[src/rtl/seven_segment_pkg.sv]
// Shared types, glyph constants and the BCD-to-segment lookup for the
// seven-segment value encoder.
package seven_segment_pkg;

   typedef enum logic [1:0] {
      IDLE    = 2'd0,
      CONVERT = 2'd1,
      COMMIT  = 2'd2
   } encoder_state_t;

   localparam int unsigned BCD_WIDTH         = 32'd16;
   localparam int unsigned MAX_DISPLAY_VALUE = 32'd9999;

   // Segment bit0 = a .. bit6 = g, active high
   localparam logic [6:0] SEG_0     = 7'h3F;
   localparam logic [6:0] SEG_1     = 7'h06;
   localparam logic [6:0] SEG_2     = 7'h5B;
   localparam logic [6:0] SEG_3     = 7'h4F;
   localparam logic [6:0] SEG_4     = 7'h66;
   localparam logic [6:0] SEG_5     = 7'h6D;
   localparam logic [6:0] SEG_6     = 7'h7D;
   localparam logic [6:0] SEG_7     = 7'h07;
   localparam logic [6:0] SEG_8     = 7'h7F;
   localparam logic [6:0] SEG_9     = 7'h6F;
   localparam logic [6:0] SEG_DASH  = 7'h40;
   localparam logic [6:0] SEG_BLANK = 7'h00;

   function automatic logic [6:0] bcd_to_segments(input logic [3:0] nibble);
      logic [6:0] seg_s;
      case (nibble)
         4'd0:    seg_s = SEG_0;
         4'd1:    seg_s = SEG_1;
         4'd2:    seg_s = SEG_2;
         4'd3:    seg_s = SEG_3;
         4'd4:    seg_s = SEG_4;
         4'd5:    seg_s = SEG_5;
         4'd6:    seg_s = SEG_6;
         4'd7:    seg_s = SEG_7;
         4'd8:    seg_s = SEG_8;
         4'd9:    seg_s = SEG_9;
         default: seg_s = SEG_BLANK;
      endcase
      return seg_s;
   endfunction

endpackage

[src/rtl/binary_to_bcd_iterative.sv]
// Iterative double-dabble converter: one shift-and-correct step per step_en.
// done flags the cycle in which the final step is being taken.
module binary_to_bcd_iterative
   import seven_segment_pkg::*;
#(
   parameter int VALUE_WIDTH = 14
) (
   input  logic                   clk,
   input  logic                   async_rst_n,
   input  logic                   start,
   input  logic                   step_en,
   input  logic [VALUE_WIDTH-1:0] value,
   output logic                   done,
   output logic [BCD_WIDTH-1:0]   bcd
);

   logic [VALUE_WIDTH-1:0] shift_r;
   logic [BCD_WIDTH-1:0]   bcd_r;
   logic [BCD_WIDTH-1:0]   corrected_s;
   logic [3:0]             iter_r;

   // Add-3 correction of every nibble that would overflow decimal on the shift
   always_comb begin
      corrected_s = bcd_r;
      for (int k = 0; k < 4; k++) begin
         if (bcd_r[4*k +: 4] >= 4'd5) begin
            corrected_s[4*k +: 4] = bcd_r[4*k +: 4] + 4'd3;
         end else begin
            corrected_s[4*k +: 4] = bcd_r[4*k +: 4];
         end
      end
   end

   // Shift register, BCD accumulator and step counter
   always_ff @(posedge clk or negedge async_rst_n) begin
      if (!async_rst_n) begin
         shift_r <= '0;
         bcd_r   <= 16'd0;
         iter_r  <= 4'd0;
      end else if (start) begin
         shift_r <= value;
         bcd_r   <= 16'd0;
         iter_r  <= 4'd0;
      end else if (step_en) begin
         bcd_r   <= (corrected_s << 1) | {15'd0, shift_r[VALUE_WIDTH-1]};
         shift_r <= shift_r << 1;
         iter_r  <= iter_r + 4'd1;
      end else begin
         shift_r <= shift_r;
         bcd_r   <= bcd_r;
         iter_r  <= iter_r;
      end
   end

   assign done = step_en && (iter_r == 4'(VALUE_WIDTH - 1));
   assign bcd  = bcd_r;

endmodule

[src/rtl/seven_segment_value_encoder.sv]
// Converts a binary count into four registered 7-segment glyphs; values
// above 9999 show dashes and leading zeros are optionally blanked.
module seven_segment_value_encoder
   import seven_segment_pkg::*;
#(
   parameter int VALUE_WIDTH         = 14,
   parameter bit BLANK_LEADING_ZEROS = 1'b1
) (
   input  logic                   clk,
   input  logic                   async_rst_n,
   input  logic                   clk_en,
   input  logic [VALUE_WIDTH-1:0] value,
   input  logic                   value_valid,
   output logic                   value_ready,
   output logic [6:0]             digit_0,
   output logic [6:0]             digit_1,
   output logic [6:0]             digit_2,
   output logic [6:0]             digit_3,
   output logic                   update_done
);

   encoder_state_t       state_r;
   logic                 overflow_r;
   logic                 update_done_r;
   logic [6:0]           digit_0_r, digit_1_r, digit_2_r, digit_3_r;
   logic [6:0]           glyph_0_s, glyph_1_s, glyph_2_s, glyph_3_s;
   logic [BCD_WIDTH-1:0] bcd_s;
   logic                 overflow_s;
   logic                 accept_s;
   logic                 start_s;
   logic                 step_en_s;
   logic                 conv_done_s;

   assign overflow_s = 32'(value) > MAX_DISPLAY_VALUE;
   assign accept_s   = clk_en && value_valid && (state_r == IDLE);
   assign start_s    = accept_s && !overflow_s;
   assign step_en_s  = clk_en && (state_r == CONVERT);

   binary_to_bcd_iterative #(
      .VALUE_WIDTH (VALUE_WIDTH)
   ) u_bcd (
      .clk         (clk),
      .async_rst_n (async_rst_n),
      .start       (start_s),
      .step_en     (step_en_s),
      .value       (value),
      .done        (conv_done_s),
      .bcd         (bcd_s)
   );

   // Glyph selection with dash override and leading-zero blanking
   always_comb begin
      glyph_0_s = bcd_to_segments(bcd_s[3:0]);
      glyph_1_s = bcd_to_segments(bcd_s[7:4]);
      glyph_2_s = bcd_to_segments(bcd_s[11:8]);
      glyph_3_s = bcd_to_segments(bcd_s[15:12]);
      if (overflow_r) begin
         glyph_0_s = SEG_DASH;
         glyph_1_s = SEG_DASH;
         glyph_2_s = SEG_DASH;
         glyph_3_s = SEG_DASH;
      end else if (BLANK_LEADING_ZEROS) begin
         if (bcd_s[15:12] == 4'd0) begin
            glyph_3_s = SEG_BLANK;
         end else begin
            glyph_3_s = bcd_to_segments(bcd_s[15:12]);
         end
         if (bcd_s[15:8] == 8'd0) begin
            glyph_2_s = SEG_BLANK;
         end else begin
            glyph_2_s = bcd_to_segments(bcd_s[11:8]);
         end
         if (bcd_s[15:4] == 12'd0) begin
            glyph_1_s = SEG_BLANK;
         end else begin
            glyph_1_s = bcd_to_segments(bcd_s[7:4]);
         end
      end else begin
         glyph_3_s = bcd_to_segments(bcd_s[15:12]);
      end
   end

   // Control FSM and output registers; update_done clears regardless of clk_en
   always_ff @(posedge clk or negedge async_rst_n) begin
      if (!async_rst_n) begin
         state_r       <= IDLE;
         overflow_r    <= 1'b0;
         update_done_r <= 1'b0;
         digit_0_r     <= SEG_BLANK;
         digit_1_r     <= SEG_BLANK;
         digit_2_r     <= SEG_BLANK;
         digit_3_r     <= SEG_BLANK;
      end else begin
         update_done_r <= 1'b0;
         if (clk_en) begin
            case (state_r)
               IDLE: begin
                  if (value_valid) begin
                     overflow_r <= overflow_s;
                     state_r    <= overflow_s ? COMMIT : CONVERT;
                  end
               end
               CONVERT: begin
                  if (conv_done_s) begin
                     state_r <= COMMIT;
                  end
               end
               COMMIT: begin
                  digit_0_r     <= glyph_0_s;
                  digit_1_r     <= glyph_1_s;
                  digit_2_r     <= glyph_2_s;
                  digit_3_r     <= glyph_3_s;
                  update_done_r <= 1'b1;
                  state_r       <= IDLE;
               end
               default: begin
                  state_r <= IDLE;
               end
            endcase
         end
      end
   end

   assign value_ready = (state_r == IDLE);
   assign digit_0     = digit_0_r;
   assign digit_1     = digit_1_r;
   assign digit_2     = digit_2_r;
   assign digit_3     = digit_3_r;
   assign update_done = update_done_r;

endmodule
[config.mk]
export PLATFORM = asap7
export DESIGN_NAME = seven_segment_value_encoder
export DESIGN_NICKNAME = d
export VERILOG_FILES = /design/src/rtl/seven_segment_pkg.sv /design/src/rtl/binary_to_bcd_iterative.sv /design/src/rtl/seven_segment_value_encoder.sv
export SDC_FILE = /design/constraint.sdc
export NUM_CORES = 1
export LEC_CHECK = 0
export ABC_AREA = 0
export BUFFER_PORTS_ARGS = -buffer_cell BUFx2_ASAP7_75t_R
export CORE_UTILIZATION = 58
export CORNER = TC
export DETAILED_ROUTE_END_ITERATION = 16
export HOLD_SLACK_MARGIN = 15.0
export PLACE_DENSITY_LB_ADDON = 0.12
export SETUP_SLACK_MARGIN = 30.0
export SYNTH_ARGS = -nofsm -noshare
export SYNTH_HDL_FRONTEND = slang
export SYNTH_SLANG_ARGS = --single-unit
[constraint.sdc]
# times in ps, capacitances in fF
create_clock -name clk -period 570 [get_ports clk]
set_input_delay 85.5 -clock clk [delete_from_list [all_inputs] [get_ports clk]]
set_output_delay 85.5 -clock clk [all_outputs]
set_load 1 [all_outputs]
==> run metrics, run 1 <==
cell area after synthesis 56.4 um^2; wire length on M4 111 um; Area Growth Syn to Fin 13.5%; Port Buf Inserts 47; # fillers 546; routed length per instance 1.70 um; GR peak layer M2; DR vias/cell 7.05; drt first pass iters 4; CTS Hold Bufs 0; WP data required 613 ps; DIE WIDTH 11.9 um; most frequent cells in the layout INVx1, DFFASRHQNx1, TIEHIx1, BUFx2, AO21x1; Vias 4,044; Starting Density 0.590; cell area after placement 62.4 um^2; WP data arrival 345 ps; sequential area share after synthesis 0.444; largest net degree at the start of global routing 47; area of the core 95.5 um^2; relative slew slack 0.495; share of layout cells above drive strength 1 0.295; setup TNS 0 ps; Root Driver BUFx2; nets 516; Iter 0 DRT Violations 154; Peak Freq 3300 MHz; Top-Level Pins 48; Num CTS Buffers 9; setup violators final 0; Post-synth ARST share 1.00; Layout Cell Area excl Fill 63.9 um^2; YS warnings 1; Clock transition at path regs 34 ps; CTS tree built; Clock Skews 6.65 ps; main flop type after synthesis DFFASRHQNx1; critical-path cell with the highest stage delay DFFASRHQNx1; crit path max fanout 18; Placer Congestion 0.526; CP Launch Type flip-flop; Final period util 0.531; crit path kind flip-flop to flip-flop; wire length on M3 467 um; most common cell after layout, fill and taps aside INVx1; RSZ-0062 raised after global routing no; Critical Path Sink Type flip-flop; Final min period 303 ps; P per Cell Area 9390 nW/um^2; M4 GRT Util 0.0273; Clk Latency, worst-skew pair 63 ps; Gate Count Post-Synth 403; crit-path max cell delay 89 ps; clk buf depth 2; Rows 36; clock sink count 66; Final Non-Filler Cells 574; DIE AREA 141 um^2; vias in the first global route 3,693; antenna cells 0; VDD IR max 0.00298 V; CTS H-Tree Depth 3; leakage power total 45.7 nW; Util after Layout 0.669; Netlist cell types 35; M3 Usage GRT 0.174; Min Hold Slack 25.8 ps; Final Hold Fails 0; cell breakdown of the critical path NAND2x1 -> OR2x2 -> INVx3 -> OA211x2 -> AOI21x1; post-cts repair resize count 0; number of synthesized register bits 66; status completed; Max-Cap Viols 0; total gr overflow 0; all-layer global routing usage 0.0894; die height 11.9 um; M2 wire length 359 um; first-pass GRT wire length 1630 um; worst-margin pin slew 162 ps; worst min path class primary input to async pin; Detail Route Antenna Nets 0; M2 global-route usage 0.208; Placed Instances 559; DR DRC count 0; drt total wl 975 um; final slew viol count 0; Post-CTS Setup Repair Bufs 0; dpl hpwl 682 um; Mapped Avg Cell Area 0.140 um^2
-- registers in the layout (all words and copies together), names as in the netlist --
name           count
overflow_r         1
digit_0            7
digit_1            7
update_done        1
digit_3            7
state_r            2
u_bcd.shift_r     14
u_bcd.iter_r       4
u_bcd.bcd         16
digit_2            7
-- synth_stat cells, drive strengths merged, types with 9 or more instances --
master / instances / area share
AO32: 15 / 0.031
BUF: 29 / 0.042
OAI22: 14 / 0.036
AND3: 16 / 0.025
AO221: 14 / 0.036
AO22: 10 / 0.023
OAI21: 12 / 0.025
AND2: 32 / 0.050
DFFASRHQN: 66 / 0.44
NAND2: 11 / 0.018
NOR2: 9 / 0.014
INV: 69 / 0.054
OA211: 10 / 0.021
OA21: 13 / 0.024
AO21: 33 / 0.051
-- cell type report --
cell class	instances	area (um^2)	share of cell area
Multi-Input combinational cell	238	25.9	0.404
Sequential cell	66	25.0	0.391
Timing Repair Buffer	48	3.51	0.0549
Inverter	69	3.05	0.0477
Tie cell	66	2.89	0.0451
Tap cell	72	2.10	0.0328
Clock buffer	14	1.46	0.0228
Clock inverter	1	0.0729	0.00114
-- metal layers --
metal  share of wire  up-vias
M4              0.11       37
M5             0.037        0
M7                 0        -
M3              0.48      255
M6                 0        0
M1                 -     1515
M2              0.37     2237
-- critical path: cells and delay by family (launching register included) --
family          cells  cell delay (ps)
flops               1               89
simple gates        2               76
buf+inv             1               45
compound gates      2               71
-- through the flow --
stage	power [mW]	setup WS, ps
after floorplan	0.471	314
after global placement	0.511	246
after detailed placement	0.515	241
after CTS	0.602	271
after global routing	0.625	260
final	0.601	267
-- report_power, final --
group | leakage [nW] | switching, mW | internal (mW)
Sequential | 10.4 | 0.0582 | 0.185
Clock | 1.78 | 0.0470 | 0.0430
Combinational | 33.6 | 0.122 | 0.146
-- worst paths after layout --
kind,from,endpoint,slack (ps),cells past startpoint
worst min-delay path,async_rst_n,digit_0[1],26,1
worst min register to register,u_bcd.shift_r[13],u_bcd.bcd[0],50,1
max in group asynchronous,async_rst_n,u_bcd.iter_r[1],421,2
worst max register to register,state_r[0],digit_3[6],267,5
worst max-delay path,state_r[0],digit_3[6],267,5
min in group clk,value[0],u_bcd.shift_r[0],39,2
-- kinds of logic (layout without fill, tap and decap cells) --
| family | Yosys count | after routing | synth area share |
|---|---|---|---|
| AOI/OAI and AO/OA | 130 | 130 | 0.270 |
| xor gates and xnor gates | 11 | 11 | 0.0313 |
| adders and majority gates | 2 | 2 | 0.00466 |
| buffers and inverters | 98 | 132 | 0.0965 |
| DFF | 66 | 66 | 0.444 |
| other | 1 | 66 | 0.000776 |
| and+or+nand+nor | 95 | 95 | 0.152 |
Power figures use the tool's default switching activity.
==> inputs of run 2 (changes only) <==
==> constraint.sdc (replaced) <==
# times in ps, capacitances in fF
create_clock -name clk -period 296 [get_ports clk]
set_input_delay 44.4 -clock clk [delete_from_list [all_inputs] [get_ports clk]]
set_output_delay 44.4 -clock clk [all_outputs]
set_load 1 [all_outputs]
==> run metrics, run 2 (same netlist as run 1, synthesis figures left out) <==
Num CTS Buffers 9; Detail Route Antenna Nets 0; clk buf depth 2; most frequent cells in the layout BUFx2, INVx1, DFFASRHQNx1, TIEHIx1, AO21x1; drt total wl 1010 um; DIE WIDTH 11.9 um; DIE AREA 141 um^2; Final period util 0.886; RR Endpoint digit_2[2]; Worst Hold Launch value[1]; VDD IR max 0.00533 V; WP data arrival 305 ps; relative slew slack 0.648; area of the core 95.5 um^2; Final Hold Fails 0; Final min period 262 ps; M2 wire length 362 um; die height 11.9 um; crit path capture digit_2[2]; crit path kind flip-flop to flip-flop; DR DRC count 0; sw frac 0.375; Vias 4,163; Clock power frac 0.157; Iter 0 DRT Violations 196; multi-input logic area 26.0 um^2; dpl ws 33.0 ps; worst min path class primary input to flip-flop; CTS tree built; Clk Latency, worst-skew pair 63 ps; Peak Freq 3810 MHz; P per Cell Area 17,800 nW/um^2; Area Growth Syn to Fin 19.4%; final worst slack 33.8 ps; routed length per instance 1.65 um; first-pass GRT wire length 1690 um; DR vias/cell 6.79; Comb pwr share 0.480; dpl hpwl 715 um; Final Non-Filler Cells 613; drt first pass iters 4; max FFs per register 16; nets 554; register area 25.0 um^2; WP data required 338 ps; largest net degree at the start of global routing 47; most common cell after layout, fill and taps aside BUFx2; Reg2Reg Launch Point state_r[1]; r2r setup slk 34 ps; Net Sw Power 450 uW; final slew viol count 0; Worst Reg-to-Reg Cells 4; vias in the first global route 3,727; total gr overflow 0; wire length on M3 494 um; Max-Cap Viols 0; Port Buf Inserts 47; setup TNS 0 ps; worst-margin pin slew 113 ps; Internal 751 uW; Min Hold Slack 18.6 ps; Placer Congestion 0.542; Clock Skews 6.12 ps; clock sink count 66; Pwr Total 1.20 mW; Clock transition at path regs 33 ps; setup violators final 0; Root Driver BUFx2; CTS H-Tree Depth 3; status completed; Rows 36; Critical Path Sink Type flip-flop; Starting Density 0.590; RSZ-0062 raised after global routing yes; Placed Instances 575; wire length on M4 120 um; # fillers 544; crit path max fanout 7; antenna cells 0; CP Launch Type flip-flop; register share of total power 0.363; Setup crit start state_r[1]; share of layout cells above drive strength 1 0.348; Top-Level Pins 48; all-layer global routing usage 0.0919; leakage power total 50.8 nW
-- run 2: changes by cell type in the layout (fill, tap and decap cells not counted), sizes merged --
| cell | change |
|---|---|
| BUF | +37 |
| INV | +1 |
| OA21 | +1 |
-- run 2: worst min-delay path by stage --
stage / slack [ps] / to / cells after the start
after detailed placement: 57 / digit_2[3] / 1
final: 19 / u_bcd.shift_r[1] / 3
after global routing: 16 / u_bcd.shift_r[5] / 3
after global placement: 56 / digit_1[3] / 1
after CTS: 15 / u_bcd.shift_r[11] / 3
after floorplan: 23 / digit_0[0] / 0
-- run 2: critical path, cell delays in order (launching register included) --
cell         delay [ps]
DFFASRHQNx1          83
BUFx3                32
OR3x1                52
OR3x1                54
OAI22x1              20
-- run 2: power groups by stage --
| stage | Sequential (mW) | Combinational (mW) | Clock (mW) |
|---|---|---|---|
| floorplan | 0.417 | 0.489 | 0 |
| global placement | 0.442 | 0.561 | 0 |
| detailed placement | 0.445 | 0.567 | 0 |
| CTS | 0.437 | 0.573 | 0.189 |
| global route | 0.444 | 0.607 | 0.197 |
| finish | 0.436 | 0.576 | 0.189 |
-- run 2: routing by layer --
| metal | share of wire | GRT usage |
|---|---|---|
| M6 | 0 | 0 |
| M3 | 0.49 | 0.183 |
| M4 | 0.12 | 0.0236 |
| M7 | 0 | 0 |
| M2 | 0.36 | 0.219 |
| M5 | 0.032 | 0.0277 |
-- run 2: timing repair --
action | in CTS | in global routing
gates resized for setup | 0 | 1
hold endpoints to repair | 33 | 3
setup buffers | 0 | 1
hold buffers | 17 | 3
endpoints found under the setup margin | 0 | 20
-- run 2: per-stage QoR --
stage           util  cell area, um^2
2_1_floorplan      -             59.2
3_3_place_gp   0.669             63.9
3_5_place_dp   0.669             63.9
4_1_cts        0.699             66.8
5_1_grt        0.704             67.3
6_report       0.704             67.3
-- run 2: cell type report --
class                      instances  share of cell area
timing repair buffer              85              0.0969
tap                               72              0.0312
sequential                        66               0.372
tie                               66              0.0429
clock buffer                      14              0.0230
multi-input combinational        239               0.387
clock inverter                     2             0.00238
inverter                          69              0.0453
